<file path="src/rtl/mul_result_accumulator_if.sv">
// -----------------------------------------------------------------------------
// mul_result_accumulator_if
//
// Purpose:
//   Bundles the handshake and data signals between the multiplier-result
//   accumulator and its neighbours: the product stream coming in from the
//   16x16 multiplier, the run control (start / num_terms), and the result
//   handshake going out to the consumer.
//
// Signals:
//   start       run request, honoured only while the accumulator is idle
//   num_terms   number of products to sum, sampled together with start
//   prod_valid  prod_in carries a valid product this cycle
//   prod_in     unsigned product from the multiplier
//   prod_ready  accumulator accepts a product this cycle
//   acc_out     accumulated sum, stable while acc_valid is high
//   acc_valid   acc_out is final
//   acc_ack     consumer has taken acc_out
//   overflow    sticky wrap flag for the current run
//   busy        accumulator is not idle
//
// Modports:
//   master  drives the run control, the products and the acknowledge
//   slave   the accumulator itself
// -----------------------------------------------------------------------------
interface mul_result_accumulator_if #(
    parameter int PROD_W = 32,
    parameter int ACC_W  = 40,
    parameter int CNT_W  = 5
) ();

    logic              start;
    logic [CNT_W-1:0]  num_terms;
    logic              prod_valid;
    logic [PROD_W-1:0] prod_in;
    logic              prod_ready;
    logic [ACC_W-1:0]  acc_out;
    logic              acc_valid;
    logic              acc_ack;
    logic              overflow;
    logic              busy;

    modport master (
        output start,
        output num_terms,
        output prod_valid,
        output prod_in,
        output acc_ack,
        input  prod_ready,
        input  acc_out,
        input  acc_valid,
        input  overflow,
        input  busy
    );

    modport slave (
        input  start,
        input  num_terms,
        input  prod_valid,
        input  prod_in,
        input  acc_ack,
        output prod_ready,
        output acc_out,
        output acc_valid,
        output overflow,
        output busy
    );

endinterface

</file>
<file path="src/rtl/mul_result_accumulator.sv">
// -----------------------------------------------------------------------------
// mul_result_accumulator
//
// Purpose:
//   Downstream stage of the 16x16 unsigned multiplier. Sums a programmed
//   number of 32-bit products into a wide accumulator and presents the result
//   through a valid/ack handshake, with a sticky overflow flag that marks a
//   wrap of the accumulator during the run. Typical use is a dot product,
//   sum of A[k]*B[k].
//
// Parameters:
//   PROD_W     width of an incoming product
//   ACC_W      accumulator width, at least PROD_W
//   MAX_TERMS  largest number of products per run; bigger requests clamp
//   CNT_W      width of num_terms and of the term counter
//
// Ports:
//   clk    clock, every state update on its rising edge
//   reset  synchronous, active-low reset
//   bus    slave side of mul_result_accumulator_if (see that file)
//
// Operation:
//   IDLE  : start with num_terms != 0 clears the sum and flag, loads the
//           clamped term count and moves to ACCUM; start with num_terms == 0
//           clears the sum and flag and moves straight to HOLD.
//   ACCUM : prod_ready is high; each prod_valid cycle adds the zero-extended
//           product (modulo 2^ACC_W) and counts one term down. The last term
//           moves to HOLD.
//   HOLD  : acc_valid is high and the result is frozen until acc_ack.
//   All outputs are registered; the handshake flags are computed from the
//   next state so that they line up with the state they describe.
// -----------------------------------------------------------------------------
module mul_result_accumulator #(
    parameter int PROD_W    = 32,
    parameter int ACC_W     = 40,
    parameter int MAX_TERMS = 16,
    parameter int CNT_W     = 5
) (
    input  logic                     clk,
    input  logic                     reset,
    mul_result_accumulator_if.slave  bus
);

    // FSM encoding kept as plain constants for compatibility with older flows.
    localparam logic [1:0] ST_IDLE  = 2'd0;
    localparam logic [1:0] ST_ACCUM = 2'd1;
    localparam logic [1:0] ST_HOLD  = 2'd2;

    localparam logic [CNT_W-1:0] MAX_TERMS_C = CNT_W'(MAX_TERMS);
    localparam logic [CNT_W-1:0] ONE_C       = CNT_W'(1);
    localparam logic [CNT_W-1:0] ZERO_C      = CNT_W'(0);
    localparam logic [ACC_W-1:0] ACC_ZERO_C  = ACC_W'(0);

    logic [1:0]       state_q,      state_d;
    logic [ACC_W-1:0] acc_q,        acc_d;
    logic             overflow_q,   overflow_d;
    logic [CNT_W-1:0] remaining_q,  remaining_d;
    logic             prod_ready_q, prod_ready_d;
    logic             acc_valid_q,  acc_valid_d;
    logic             busy_q,       busy_d;

    logic             xfer_s;
    logic [ACC_W:0]   sum_s;
    logic [CNT_W-1:0] terms_s;

    // Datapath helpers: clamped term count, transfer strobe and the widened
    // add whose top bit is the carry out of the accumulator.
    always_comb begin
        if (bus.num_terms > MAX_TERMS_C) begin
            terms_s = MAX_TERMS_C;
        end else begin
            terms_s = bus.num_terms;
        end
        xfer_s = (state_q == ST_ACCUM) && bus.prod_valid;
        sum_s  = {1'b0, acc_q} + {{(ACC_W - PROD_W + 1){1'b0}}, bus.prod_in};
    end

    // Next-state logic for the FSM, the sum, the flag and the term counter.
    always_comb begin
        state_d     = state_q;
        acc_d       = acc_q;
        overflow_d  = overflow_q;
        remaining_d = remaining_q;

        case (state_q)
            ST_IDLE: begin
                if (bus.start) begin
                    acc_d      = ACC_ZERO_C;
                    overflow_d = 1'b0;
                    if (terms_s != ZERO_C) begin
                        remaining_d = terms_s;
                        state_d     = ST_ACCUM;
                    end else begin
                        // Empty run: the zero result is presented right away.
                        remaining_d = ZERO_C;
                        state_d     = ST_HOLD;
                    end
                end else begin
                    state_d = ST_IDLE;
                end
            end

            ST_ACCUM: begin
                if (xfer_s) begin
                    acc_d       = sum_s[ACC_W-1:0];
                    overflow_d  = overflow_q | sum_s[ACC_W];
                    remaining_d = remaining_q - ONE_C;
                    if (remaining_q == ONE_C) begin
                        state_d = ST_HOLD;
                    end else begin
                        state_d = ST_ACCUM;
                    end
                end else begin
                    // Gaps in the product stream leave everything untouched.
                    state_d = ST_ACCUM;
                end
            end

            ST_HOLD: begin
                // start is deliberately not looked at here, even with acc_ack.
                if (bus.acc_ack) begin
                    state_d = ST_IDLE;
                end else begin
                    state_d = ST_HOLD;
                end
            end

            default: begin
                state_d     = ST_IDLE;
                remaining_d = ZERO_C;
            end
        endcase

        // Output flags follow the state being entered so they stay registered
        // yet valid in the same cycle as the state they describe.
        prod_ready_d = (state_d == ST_ACCUM);
        acc_valid_d  = (state_d == ST_HOLD);
        busy_d       = (state_d != ST_IDLE);
    end

    // State and output registers with synchronous active-low reset.
    always_ff @(posedge clk) begin
        if (!reset) begin
            state_q      <= ST_IDLE;
            acc_q        <= ACC_ZERO_C;
            overflow_q   <= 1'b0;
            remaining_q  <= ZERO_C;
            prod_ready_q <= 1'b0;
            acc_valid_q  <= 1'b0;
            busy_q       <= 1'b0;
        end else begin
            state_q      <= state_d;
            acc_q        <= acc_d;
            overflow_q   <= overflow_d;
            remaining_q  <= remaining_d;
            prod_ready_q <= prod_ready_d;
            acc_valid_q  <= acc_valid_d;
            busy_q       <= busy_d;
        end
    end

    // Drive the interface outputs straight from the registers.
    always_comb begin
        bus.prod_ready = prod_ready_q;
        bus.acc_out    = acc_q;
        bus.acc_valid  = acc_valid_q;
        bus.overflow   = overflow_q;
        bus.busy       = busy_q;
    end

endmodule

</file>
<file path="src/flat_wrapper.sv">
// flat-port wrapper written by rule: the top's interface ports become plain ports
module mul_result_accumulator_flat 
#(
    parameter int PROD_W    = 32,
    parameter int ACC_W     = 40,
    parameter int MAX_TERMS = 16,
    parameter int CNT_W     = 5
)
  (clk, reset, bus_start, bus_num_terms, bus_prod_valid, bus_prod_in, bus_acc_ack, bus_prod_ready, bus_acc_out, bus_acc_valid, bus_overflow, bus_busy);
  mul_result_accumulator_if #(.PROD_W(PROD_W), .ACC_W(ACC_W), .CNT_W(CNT_W)) bus_i ();
  input  logic clk;
  input  logic reset;
  input wire logic [$bits(bus_i.start)-1:0] bus_start;
  input wire logic [$bits(bus_i.num_terms)-1:0] bus_num_terms;
  input wire logic [$bits(bus_i.prod_valid)-1:0] bus_prod_valid;
  input wire logic [$bits(bus_i.prod_in)-1:0] bus_prod_in;
  input wire logic [$bits(bus_i.acc_ack)-1:0] bus_acc_ack;
  output wire logic [$bits(bus_i.prod_ready)-1:0] bus_prod_ready;
  output wire logic [$bits(bus_i.acc_out)-1:0] bus_acc_out;
  output wire logic [$bits(bus_i.acc_valid)-1:0] bus_acc_valid;
  output wire logic [$bits(bus_i.overflow)-1:0] bus_overflow;
  output wire logic [$bits(bus_i.busy)-1:0] bus_busy;
  assign bus_i.start = bus_start;
  assign bus_i.num_terms = bus_num_terms;
  assign bus_i.prod_valid = bus_prod_valid;
  assign bus_i.prod_in = bus_prod_in;
  assign bus_i.acc_ack = bus_acc_ack;
  assign bus_prod_ready = bus_i.prod_ready;
  assign bus_acc_out = bus_i.acc_out;
  assign bus_acc_valid = bus_i.acc_valid;
  assign bus_overflow = bus_i.overflow;
  assign bus_busy = bus_i.busy;
  mul_result_accumulator #(.PROD_W(PROD_W), .ACC_W(ACC_W), .MAX_TERMS(MAX_TERMS), .CNT_W(CNT_W)) u_core (.clk(clk), .reset(reset), .bus(bus_i));
endmodule
</file>
<file path="config.mk">
export PLATFORM = asap7
export DESIGN_NAME = mul_result_accumulator_flat
export DESIGN_NICKNAME = d
export VERILOG_FILES = /design/src/rtl/mul_result_accumulator_if.sv /design/src/rtl/mul_result_accumulator.sv /design/src/flat_wrapper.sv
export SDC_FILE = /design/constraint.sdc
export NUM_CORES = 1
export LEC_CHECK = 0
export BUFFER_PORTS_ARGS = -buffer_cell BUFx2_ASAP7_75t_R
export CORE_ASPECT_RATIO = 0.9
export CORE_MARGIN = 1
export CORE_UTILIZATION = 40
export CORNER = BC
export DETAILED_ROUTE_END_ITERATION = 6
export SYNTH_ARGS = -nofsm -noshare
export SYNTH_HDL_FRONTEND = slang
export SYNTH_SLANG_ARGS = --single-unit
</file>
<file path="constraint.sdc">
# times in ps, capacitances in fF
create_clock -name clk -period 520 [get_ports clk]
set_input_delay 104 -clock clk [delete_from_list [all_inputs] [get_ports clk]]
set_output_delay 104 -clock clk [all_outputs]
set_load 5 [all_outputs]
</file>
<file path="asap7_excerpts/config.mk">
# Excerpt of asap7/config.mk
# The design's config.mk overrides what is set with ?=.
export DONT_USE_CELLS          = *x1p*_ASAP7* *xp*_ASAP7*
export DONT_USE_CELLS          += SDF* ICG*
export IO_PLACER_H             ?= M4
export IO_PLACER_V             ?= M5
export MIN_ROUTING_LAYER       ?= M2
export MIN_CLK_ROUTING_LAYER   ?= M4
export MAX_ROUTING_LAYER       ?= M7
</file>
<file path="asap7_excerpts/tech.lef">
# Excerpt of asap7/lef/asap7_tech_1x_201209.lef
LAYER M2
  TYPE ROUTING ;
  DIRECTION HORIZONTAL ;
  WIDTH 0.018 ;
  PITCH 0.045 0.036 ;
END M2
LAYER M3
  TYPE ROUTING ;
  DIRECTION VERTICAL ;
  PITCH 0.036 ;
  WIDTH 0.018 ;
END M3
LAYER M4
  TYPE ROUTING ;
  DIRECTION HORIZONTAL ;
  PITCH 0.048 ;
  WIDTH 0.024 ;
END M4
LAYER M5
  TYPE ROUTING ;
  DIRECTION VERTICAL ;
  PITCH 0.048 ;
  WIDTH 0.024 ;
END M5
LAYER M6
  TYPE ROUTING ;
  DIRECTION HORIZONTAL ;
  PITCH 0.064 ;
  WIDTH 0.032 ;
END M6
LAYER M7
  TYPE ROUTING ;
  DIRECTION VERTICAL ;
  PITCH 0.064 ;
  WIDTH 0.032 ;
  TYPE ROUTING ;
  DIRECTION VERTICAL ;
END M7
# Excerpt of asap7/lef/asap7sc7p5t_28_R_1x_220121a.lef
SITE asap7sc7p5t
  CLASS CORE ;
  SIZE 0.054 BY 0.270 ;
END asap7sc7p5t
</file>
<file path="asap7_excerpts/setRC.tcl">
# Excerpt of asap7/setRC.tcl
# Resistance in kohm and capacitance in fF, per um of wire. Final timing uses extracted values instead.
set_layer_rc -layer M2 -resistance 4.62311E-02 -capacitance 1.84542E-01
set_layer_rc -layer M3 -resistance 3.63251E-02 -capacitance 1.53955E-01
set_layer_rc -layer M4 -resistance 2.03083E-02 -capacitance 1.89434E-01
set_layer_rc -layer M5 -resistance 1.93005E-02 -capacitance 1.71593E-01
set_layer_rc -layer M6 -resistance 1.18619E-02 -capacitance 1.76146E-01
set_layer_rc -layer M7 -resistance 1.25311E-02 -capacitance 1.47030E-01
set_wire_rc -signal -resistance 3.23151E-02 -capacitance 1.73323E-01
set_wire_rc -clock -resistance 5.13971E-02 -capacitance 1.44549E-01
</file>
<file path="asap7_excerpts/cells.lib">
/* An excerpt, not the whole library; the values are those that the flow read. It holds, for a
   selection of cell families, the type with the most instances after synthesis. It also covers part
   of the worst setup path after synthesis. Delay tables are given for some arcs of that path, cut
   to the rows and columns near its slews and loads. Where several tables fit an arc's edges, the
   slowest sets its delay; tables that set no delay on this path are left out. Further tables are
   examples, with their first few index points only. All files have the units and conditions of the
   first. Other cells, attributes and tables are omitted. */
/* asap7/lib/NLDM/asap7sc7p5t_AO_RVT_FF_nldm_211120.lib.gz */
library (asap7sc7p5t_AO_RVT_FF_nldm_211120) {
  delay_model : table_lookup;
  capacitive_load_unit (1,ff);
  leakage_power_unit : "1pW";
  time_unit : "1ps";
  voltage_unit : "1V";
  nom_temperature : 0;
  nom_voltage : 0.77;
  operating_conditions (PVT_0P77V_0C) {
    process : 1;
    temperature : 0;
    voltage : 0.77;
  }
  lu_table_template (delay_template_7x7_x1) {
    variable_1 : input_net_transition;
    variable_2 : total_output_net_capacitance;
  }
  cell (AO21x1_ASAP7_75t_R) {
    area : 0.08748;
    leakage_power () {
      value : 82.0151;
    }
    pin (Y) {
      direction : output;
      function : "(A1 * A2) + (B)";
      max_capacitance : 46.08;
    }
    pin (A1) {
      direction : input;
      capacitance : 0.620008;
    }
    pin (A2) {
      direction : input;
      capacitance : 0.634173;
    }
    pin (B) {
      direction : input;
      capacitance : 0.634463;
    }
  }
  cell (AO221x1_ASAP7_75t_R) {
    area : 0.1458;
    pin (Y) {
      direction : output;
      function : "(A1 * A2) + (B1 * B2) + (C)";
      max_capacitance : 46.08;
      timing () {
        related_pin : "A1";
        timing_sense : positive_unate;
        timing_type : combinational;
        when : "(A2 * B1 * !B2 * !C)";
        cell_fall (delay_template_7x7_x1) {
          index_1 ("5, 10");
          index_2 ("1.44, 2.88, 5.76");
          values ( \
            "23.0244, 27.2727, 34.6531", \
            "23.9677, 28.2232, 35.5968" \
          );
        }
      }
    }
    pin (A1) {
      direction : input;
      capacitance : 0.524398;
    }
    pin (A2) {
      direction : input;
      capacitance : 0.490212;
    }
    pin (B1) {
      direction : input;
      capacitance : 0.570435;
    }
    pin (B2) {
      direction : input;
      capacitance : 0.537586;
    }
    pin (C) {
      direction : input;
      capacitance : 0.534412;
    }
  }
}
/* asap7/lib/NLDM/asap7sc7p5t_INVBUF_RVT_FF_nldm_220122.lib.gz */
library (asap7sc7p5t_INVBUF_RVT_FF_nldm_211120) {
  lu_table_template (delay_template_7x7_x1) {
    variable_1 : input_net_transition;
    variable_2 : total_output_net_capacitance;
  }
  cell (INVx1_ASAP7_75t_R) {
    area : 0.04374;
    leakage_power () {
      value : 32.6162;
    }
    pin (Y) {
      direction : output;
      function : "!A";
      max_capacitance : 46.08;
      timing () {
        related_pin : "A";
        timing_sense : negative_unate;
        timing_type : combinational;
        cell_fall (delay_template_7x7_x1) {
          index_1 ("20, 40");
          index_2 ("0.72, 1.44");
          values ( \
            "7.4414, 10.1602", \
            "9.35102, 13.0167" \
          );
        }
      }
    }
    pin (A) {
      direction : input;
      capacitance : 0.683716;
    }
  }
}
/* asap7/lib/NLDM/asap7sc7p5t_OA_RVT_FF_nldm_211120.lib.gz */
library (asap7sc7p5t_OA_RVT_FF_nldm_211120) {
  lu_table_template (delay_template_7x7_x1) {
    variable_1 : input_net_transition;
    variable_2 : total_output_net_capacitance;
  }
  cell (OA21x2_ASAP7_75t_R) {
    area : 0.10206;
    pin (Y) {
      direction : output;
      function : "(A1 * B) + (A2 * B)";
      max_capacitance : 92.16;
      timing () {
        related_pin : "A1";
        timing_sense : positive_unate;
        timing_type : combinational;
        cell_fall (delay_template_7x7_x1) {
          index_1 ("10, 20, 40");
          index_2 ("1.44, 2.88, 5.76");
          values ( \
            "18.0556, 20.5361, 24.6566", \
            "20.2547, 22.7275, 26.8179", \
            "23.7309, 26.284, 30.5035" \
          );
        }
      }
    }
    pin (A1) {
      direction : input;
      capacitance : 0.618357;
    }
    pin (A2) {
      direction : input;
      capacitance : 0.64849;
    }
    pin (B) {
      direction : input;
      capacitance : 0.636321;
    }
  }
}
/* asap7/lib/NLDM/asap7sc7p5t_SIMPLE_RVT_FF_nldm_211120.lib.gz */
library (asap7sc7p5t_SIMPLE_RVT_FF_nldm_250407) {
  lu_table_template (delay_template_7x7) {
    variable_1 : input_net_transition;
    variable_2 : total_output_net_capacitance;
  }
  power_lut_template (power_template_7x7) {
    variable_1 : input_transition_time;
    variable_2 : total_output_net_capacitance;
  }
  cell (AND2x2_ASAP7_75t_R) {
    area : 0.08748;
    cell_leakage_power : 91.3895;
    leakage_power () {
      value : 91.3895;
    }
    pin (Y) {
      direction : output;
      function : "(A * B)";
      max_capacitance : 92.16;
      timing () {
        related_pin : "B";
        timing_sense : positive_unate;
        timing_type : combinational;
        cell_rise (delay_template_7x7) {
          index_1 ("5, 10");
          index_2 ("1.44, 2.88");
          values ( \
            "14.5526, 17.064", \
            "16.0074, 18.5079" \
          );
        }
      }
      internal_power () {
        related_pin : "B";
        rise_power (power_template_7x7) {
          index_1 ("5, 10");
          index_2 ("1.44, 2.88");
          values ( \
            "0.577474, 0.596758", \
            "0.568742, 0.585598" \
          );
        }
      }
    }
    pin (A) {
      direction : input;
      capacitance : 0.565527;
    }
    pin (B) {
      direction : input;
      capacitance : 0.577011;
    }
  }
  cell (MAJx2_ASAP7_75t_R) {
    area : 0.13122;
    pin (Y) {
      direction : output;
      function : "(A * B) + (A * C) + (B * C)";
      max_capacitance : 92.16;
      timing () {
        related_pin : "B";
        timing_sense : positive_unate;
        timing_type : combinational;
        when : "(A * !C)";
        cell_fall (delay_template_7x7) {
          index_1 ("10, 20, 40");
          index_2 ("1.44, 2.88, 5.76");
          values ( \
            "21.975, 24.509, 28.7122", \
            "24.8985, 27.4267, 31.6241", \
            "30.1929, 32.8111, 37.0681" \
          );
        }
      }
    }
    pin (A) {
      direction : input;
      capacitance : 0.660089;
    }
    pin (B) {
      direction : input;
      capacitance : 1.2507;
    }
    pin (C) {
      direction : input;
      capacitance : 1.07706;
    }
  }
  cell (XNOR2x2_ASAP7_75t_R) {
    area : 0.16038;
    cell_leakage_power : 154.365;
    leakage_power () {
      value : 154.365;
    }
    pin (Y) {
      direction : output;
      function : "(A * B) + (!A * !B)";
      max_capacitance : 92.16;
      timing () {
        related_pin : "B";
        timing_sense : non_unate;
        timing_type : combinational;
        cell_rise (delay_template_7x7) {
          index_1 ("10, 20");
          index_2 ("1.44, 2.88");
          values ( \
            "21.748, 24.0141", \
            "24.3823, 26.647" \
          );
        }
      }
    }
    pin (A) {
      direction : input;
      capacitance : 1.08224;
    }
    pin (B) {
      direction : input;
      capacitance : 1.01434;
    }
  }
}
/* asap7/lib/NLDM/asap7sc7p5t_SEQ_RVT_FF_nldm_220123.lib */
library (asap7sc7p5t_SEQ_RVT_FF_nldm_220123) {
  power_lut_template (passive_power_template_7x1) {
    variable_1 : input_transition_time;
  }
  cell (DFFHQNx1_ASAP7_75t_R) {
    area : 0.2916;
    leakage_power () {
      value : 150.698;
    }
    pin (QN) {
      direction : output;
      function : "IQN";
      max_capacitance : 46.08;
    }
    pin (CLK) {
      direction : input;
      capacitance : 0.52201;
      internal_power () {
        when : "(!D * !QN)";
        fall_power (passive_power_template_7x1) {
          index_1 ("5, 10, 20");
          values ( \
            "0.729938, 0.724046, 0.718802" \
          );
        }
      }
    }
    pin (D) {
      direction : input;
      capacitance : 0.62135;
    }
    ff (IQN,IQNN) {
      clocked_on : "CLK";
      next_state : "!D";
    }
  }
}
</file>
# Word-level counts from Yosys, hierarchy flattened
# Cells that the tools add are included.
# totals
register_bits	51
output_inout_bits	44
wordCells	43
# classes
n_addsub	2
n_lt_le_gt_ge	1
eq_ne	7
muxes	17
bitwise	2
n_reduce_logical	7
# op_table
cell	count
$mux W40	2
$pmux W40 S2	1
$add A40 B32 Y41	1
$mux W5	4
$pmux W5 S3	1
$mux W2	5
$pmux W2 S3	1
$reduce_and A3 Y1	2
$eq A5 B1 Y1 const B	1
$gt A5 B5 Y1 const B	1
$reduce_bool A5 Y1	1
$sub A5 B1 Y5 const B	1
$eq A2 B1 Y1 const B	2
$eq A2 B2 Y1 const B	2
$reduce_bool A2 Y1	2
$logic_not A2 Y1	1
$mux W1	2
$ne A2 B1 Y1 const B	1
$ne A2 B2 Y1 const B	1
$pmux W1 S2	1
$logic_and A1 B1 Y1	1
$not A1 Y1	1
$or A1 B1 Y1	1

# Depth between registers and ports, before layout
# depth
ltp_word	7
ltp_mapped	13
mapped_depth_nobuf	13

# Least setup slack after synthesis
# No wires, ideal clock.
# synth_path
kind	input-to-reg
from	input port bus_prod_in[0]
to	register u_core.acc_q[34], in the netlist u_core.bus.acc_out[34]
setup_time_ps	15.0
t_arrival_ps	342.6
path_slack_ps	162.3
stages	12
cell_sequence	AND2x2 > FAx1 > INVx1 > MAJx2 > OA211x2 > OA21x2 > AO221x1 > AO21x2 > AO211x2 > OA211x2 > XNOR2x2 > AND2x2
# synth_via
elab_chain_len	3
# synth_rtl
element	line	source
from (decl)	flat_wrapper.sv:16	input wire logic [$bits(bus_i.prod_in)-1:0] bus_prod_in;
$add A40 B32 Y41	mul_result_accumulator.sv:75	sum_s = {1'b0, acc_q} + {{(ACC_W - PROD_W + 1){1'b0}}, bus.prod_in};
$mux W40	mul_result_accumulator.sv:104	if (xfer_s) begin
$pmux W40 S2	mul_result_accumulator.sv:85	case (state_q)
to (signal assigned)	mul_result_accumulator.sv:145	acc_q <= ACC_ZERO_C;
to (signal assigned)	mul_result_accumulator.sv:153	acc_q <= acc_d;
to (decl)	mul_result_accumulator.sv:55	logic [ACC_W-1:0] acc_q, acc_d;
# No other way between the ends. The select of a mux whose other input is x is not followed.
# A chain may end at the register's enable or synchronous reset.

# Worst setup path in the final report
# layout_path
from	input port bus_prod_in[0]
to	register u_core.acc_q[38], in the netlist u_core.bus.acc_out[38]
# Same word-level chain as after synthesis.

# Use of the excerpt's cells after synthesis
# synth_cells_by_type
lib_cell	count	area_um2
AND2x2	76	6.648
INVx1	62	2.712
AO21x1	54	4.724
DFFHQNx1	49	14.288
XNOR2x2	33	5.293
OA21x2	33	3.368
MAJx2	13	1.706
AO221x1	8	1.166
types not in the excerpt (34)	317	34.380
total	645	74.285

# Slew, load and delay along the worst setup path after synthesis
# No wires, ideal clock.
# synth_launch
kind	input-to-reg
input_arrival_ps	104.0
# synth_arcs
lib_cell	arc	edge_in_out	input_transition_ps	load_fF	cell_delay_ps
AND2x2	B->Y	fall->fall	0.0	2.63	14.1
FAx1	CI->CON	fall->rise	10.2	1.60	19.7
INVx1	A->Y	rise->fall	35.4	1.25	11.5
MAJx2	B->Y	fall->fall	14.1	1.51	23.3
OA211x2	B->Y	fall->fall	9.0	1.19	26.4
OA21x2	A1->Y	fall->fall	10.6	0.52	16.6
AO221x1	A1->Y	fall->fall	5.9	1.53	23.5
AO21x2	A1->Y	fall->fall	12.8	4.33	24.3
AO211x2	A1->Y	fall->fall	15.1	0.43	16.9
OA211x2	B->Y	fall->fall	5.2	2.31	27.4
XNOR2x2	B->Y	fall->rise	13.5	0.58	21.3
AND2x2	B->Y	rise->rise	6.7	0.62	13.6
# synth_path_end
t_arrival_ps	342.6
required_time_ps	504.9
path_slack_ps	162.3

==> flow_summary.toml <==
[status]
outcome = "finished, final reports clean"

[layout]
stdcell_area_um2 = 82.8
num-nets-final = 759
fillers = 969
synth_to_final_area_change_pct = 11.4
stdcell_count = 810
antenna-diode-count = 0
final_layout_size_suffix_gt1_share_pct = 46.4
final_util_pct = 45.6

[power_and_ir_drop]
power-per-cell-area_mw_per_mm2 = 5130
p_sw_share_pct = 34.0
p_total_mw = 0.425
peakVddDrop_v = 0.00152
power.share.clock_pct = 24.5
internal_power_of_the_cells_mw = 0.280
total_switching_power_mw = 0.145
power_leakage_nw = 59.2
power.combinational.fraction_pct = 38.0
pwr-share-seq_pct = 37.5

[synthesis]
synth.ff_latch_count = 49
yosys.cell_types.count = 42
syn-num-nets = 688
top_reg_cell_synth = "DFFHQNx1_ASAP7_75t_R"
syn_avg_cell_area_um2 = 0.115
syn-cell-area_um2 = 74.3
synth-async-reset-ratio_pct = 0
ys_seq_area_share_pct = 19.2
syn_inst = 645
yosysWarnings = 1

[sta]
report.final.hold_viol_count = 0
layout_min_cycle_time_ps = 332
min_period_over_period_pct = 63.9
relSlewSlack_pct = 34.2
grt_setup_unrepaired = "false"
tns_ps = 0
timing.clock.skew_ps = 3.01
worst-slew-pin-transition_ps = 210
post-route-worst-setup-slack_ps = 188
finalSetupViolCount = 0
finalMaxSlewViolations = 0
max_freq_ghz = 3.01
whs_ps = 42.3

[place]
place.gp.congestion = 0.572
numPlacedInstances = 803
detailed_place_hpwl_mm = 1.38
port-buffer-count = 85
pre_cts_ws_ps = 135
placed_cell_areas_um2 = 81.7

[drt]
wl_m2_um = 781
wl_mm = 1.79
routed-wl-m3_um = 795
ant_nets = 0
drt_iter0_markers = 112
detailedRoute.firstPassIterationCount = 4
drc = 0
viasPerCell = 7.63
detailroute.wirelength.m4_um = 169
vias = 6177
drt_wl_cell_um = 2.21

[worst_setup_path]
reg2reg_setup_slack_ps = 205
crit_slowest_cell = "OA211x2_ASAP7_75t_R"
slowest_delay_ps = 27
crit_path_start_kind = "input pin"
worstPathRequired_ps = 558
crit_path_cell_trace = "BUFx2 -> AND2x2 -> FAx1 -> INVx1 -> MAJx2 -> OA211x2 -> OA21x2 -> AO221x1 -> AO21x2 -> AO32x1 -> OA211x2 -> XNOR2x2 -> AND2x2"
worst-setup-path-type = "input pin to flip-flop"
worstSetupEndpointType = "flip-flop"
cp.arrival_ps = 370
timing.critical_path.fanout_max = 6

[floorplan]
x_dimension_of_the_die_um = 16.4
die_height_um = 14.9
row_count = 47
die-area_um2 = 244
initial_core_util_pct = 40.9
ios = 86
coreArea_um2 = 182

[clocking]
clock_latency_reported_for_the_late_side_of_the_worst_skew_pair_ps = 46
clk_transition_reported_paths_ps = 22
post_cts_hold_buffer_count = 0
tritoncts.num_buffers = 5
total_setup_buffers_inserted_after_cts = 0
ctsHtreeMaxLevel = 2
clk_path_buf_depth = 2
ctsRootBufferMaster = "BUFx4_ASAP7_75t_R"
post_cts.resized_instances = 0
cts_tree = "built"
clock_sinks = 49

[global_route]
pin_count_of_the_biggest_net_entering_global_routing = 47
global_route.overflow_total = 0
number_of_global_route_vias_before_repair = 5806
grt_util_all_layers_pct = 8.81
wire_length_of_the_first_global_routing_pass_mm = 2.81

[flow_run]
cap_violations = 0

[min_path]
path_category_of_the_worst_min_delay_check = "flip-flop to flip-flop"
==> sequential cells by signal, indices dropped and copies added (netlist names) <==
signal and count:
u_core.bus.acc_valid 1, u_core.remaining_q 5, u_core.bus.acc_out 40, u_core.bus.prod_ready 1
u_core.bus.overflow 1, u_core.bus.busy 1
==> per-layer routing <==
layer  up-vias  share of wire [%]  GRT usage (%)
M1        2418                  -              -
M2        3378                 44           21.8
M3         334                 44           16.4
M4          47                9.4           2.68
M5           0                2.6           2.13
M6           0                  0              0
M7           -                  0              0
==> power by group through the flow <==
stage               combinational [mW]  clock (mW)  sequential (mW)
detailed placement               0.161           0            0.165
CTS                              0.161       0.106            0.159
global placement                 0.160           0            0.165
finish                           0.161       0.104            0.159
floorplan                        0.132           0            0.164
global route                     0.168       0.110            0.160
==> cell usage after synthesis (all sizes together), types with 3 or more instances <==
library cell	instances	area, um^2
AND2	76	6.65
AND3	51	4.46
AND4	12	1.22
AO21	56	4.93
AO211	4	0.933
AO22	5	0.656
AO221	9	1.33
AO32	18	2.10
AOI21	9	1.05
AOI211	5	0.875
AOI221	3	0.612
BUF	22	1.60
DFFHQN	49	14.3
INV	72	3.32
MAJ	13	1.71
NAND2	26	2.27
NAND3	4	0.642
NOR2	29	2.54
NOR3	3	0.481
OA21	33	3.37
OA211	22	2.57
OA31	7	1.53
OAI21	7	0.816
OR2	15	1.31
OR3	26	2.29
OR4	6	0.612
XNOR2	35	5.64
XOR2	17	2.73
==> worst max-delay path, delay by kind of cell <==
family	cells	cell delay (ps)
buffers and inverters	2	25
AO/OA/AOI/OAI	6	142
XOR/XNOR	1	21
adder cells (fa/ha/maj)	2	44
AND/OR/NAND/NOR	2	31
==> cells by family (layout without fill, tap and decap cells) <==
family | Yosys count | count (layout) | share of synthesized area (%)
compound gates | 184 | 184 | 29.4
buf+inv | 94 | 165 | 6.63
flops | 49 | 49 | 19.2
simple gates | 252 | 252 | 30.9
xor+xnor | 52 | 52 | 11.3
fa+ha+maj | 14 | 14 | 2.57
==> path summary, 6_finish.rpt <==
path / to / depth (start not counted) / start
setup / recovery: u_core.bus.acc_out[38] / 13 / bus_prod_in[0]
hold / removal: u_core.bus.acc_out[0] / 1 / u_core.bus.acc_out[0]
setup reg to reg: u_core.bus.acc_out[38] / 13 / u_core.bus.acc_out[0]
hold reg to reg: u_core.bus.acc_out[0] / 1 / u_core.bus.acc_out[0]
==> final cells by class <==
class | count | area (um^2) | share of cell area [%]
clock buffer | 7 | 1.06 | 1.29
timing repair buffer | 86 | 6.28 | 7.59
multi-input combinational | 502 | 55.1 | 66.5
tap | 94 | 2.74 | 3.31
sequential | 49 | 14.3 | 17.3
inverter | 72 | 3.32 | 4.02
==> cell usage in the layout, fill, tap and decap left out, types with 25 or more instances in the layout <==
cell                  count
AND2x2_ASAP7_75t_R       76
INVx1_ASAP7_75t_R        62
OA21x2_ASAP7_75t_R       33
AND3x1_ASAP7_75t_R       51
NOR2x1_ASAP7_75t_R       29
XNOR2x2_ASAP7_75t_R      33
BUFx2_ASAP7_75t_R        85
OR3x1_ASAP7_75t_R        25
AO21x1_ASAP7_75t_R       54
NAND2x1_ASAP7_75t_R      26
DFFHQNx1_ASAP7_75t_R     49
No activity file was read; power rests on OpenSTA's default activity.
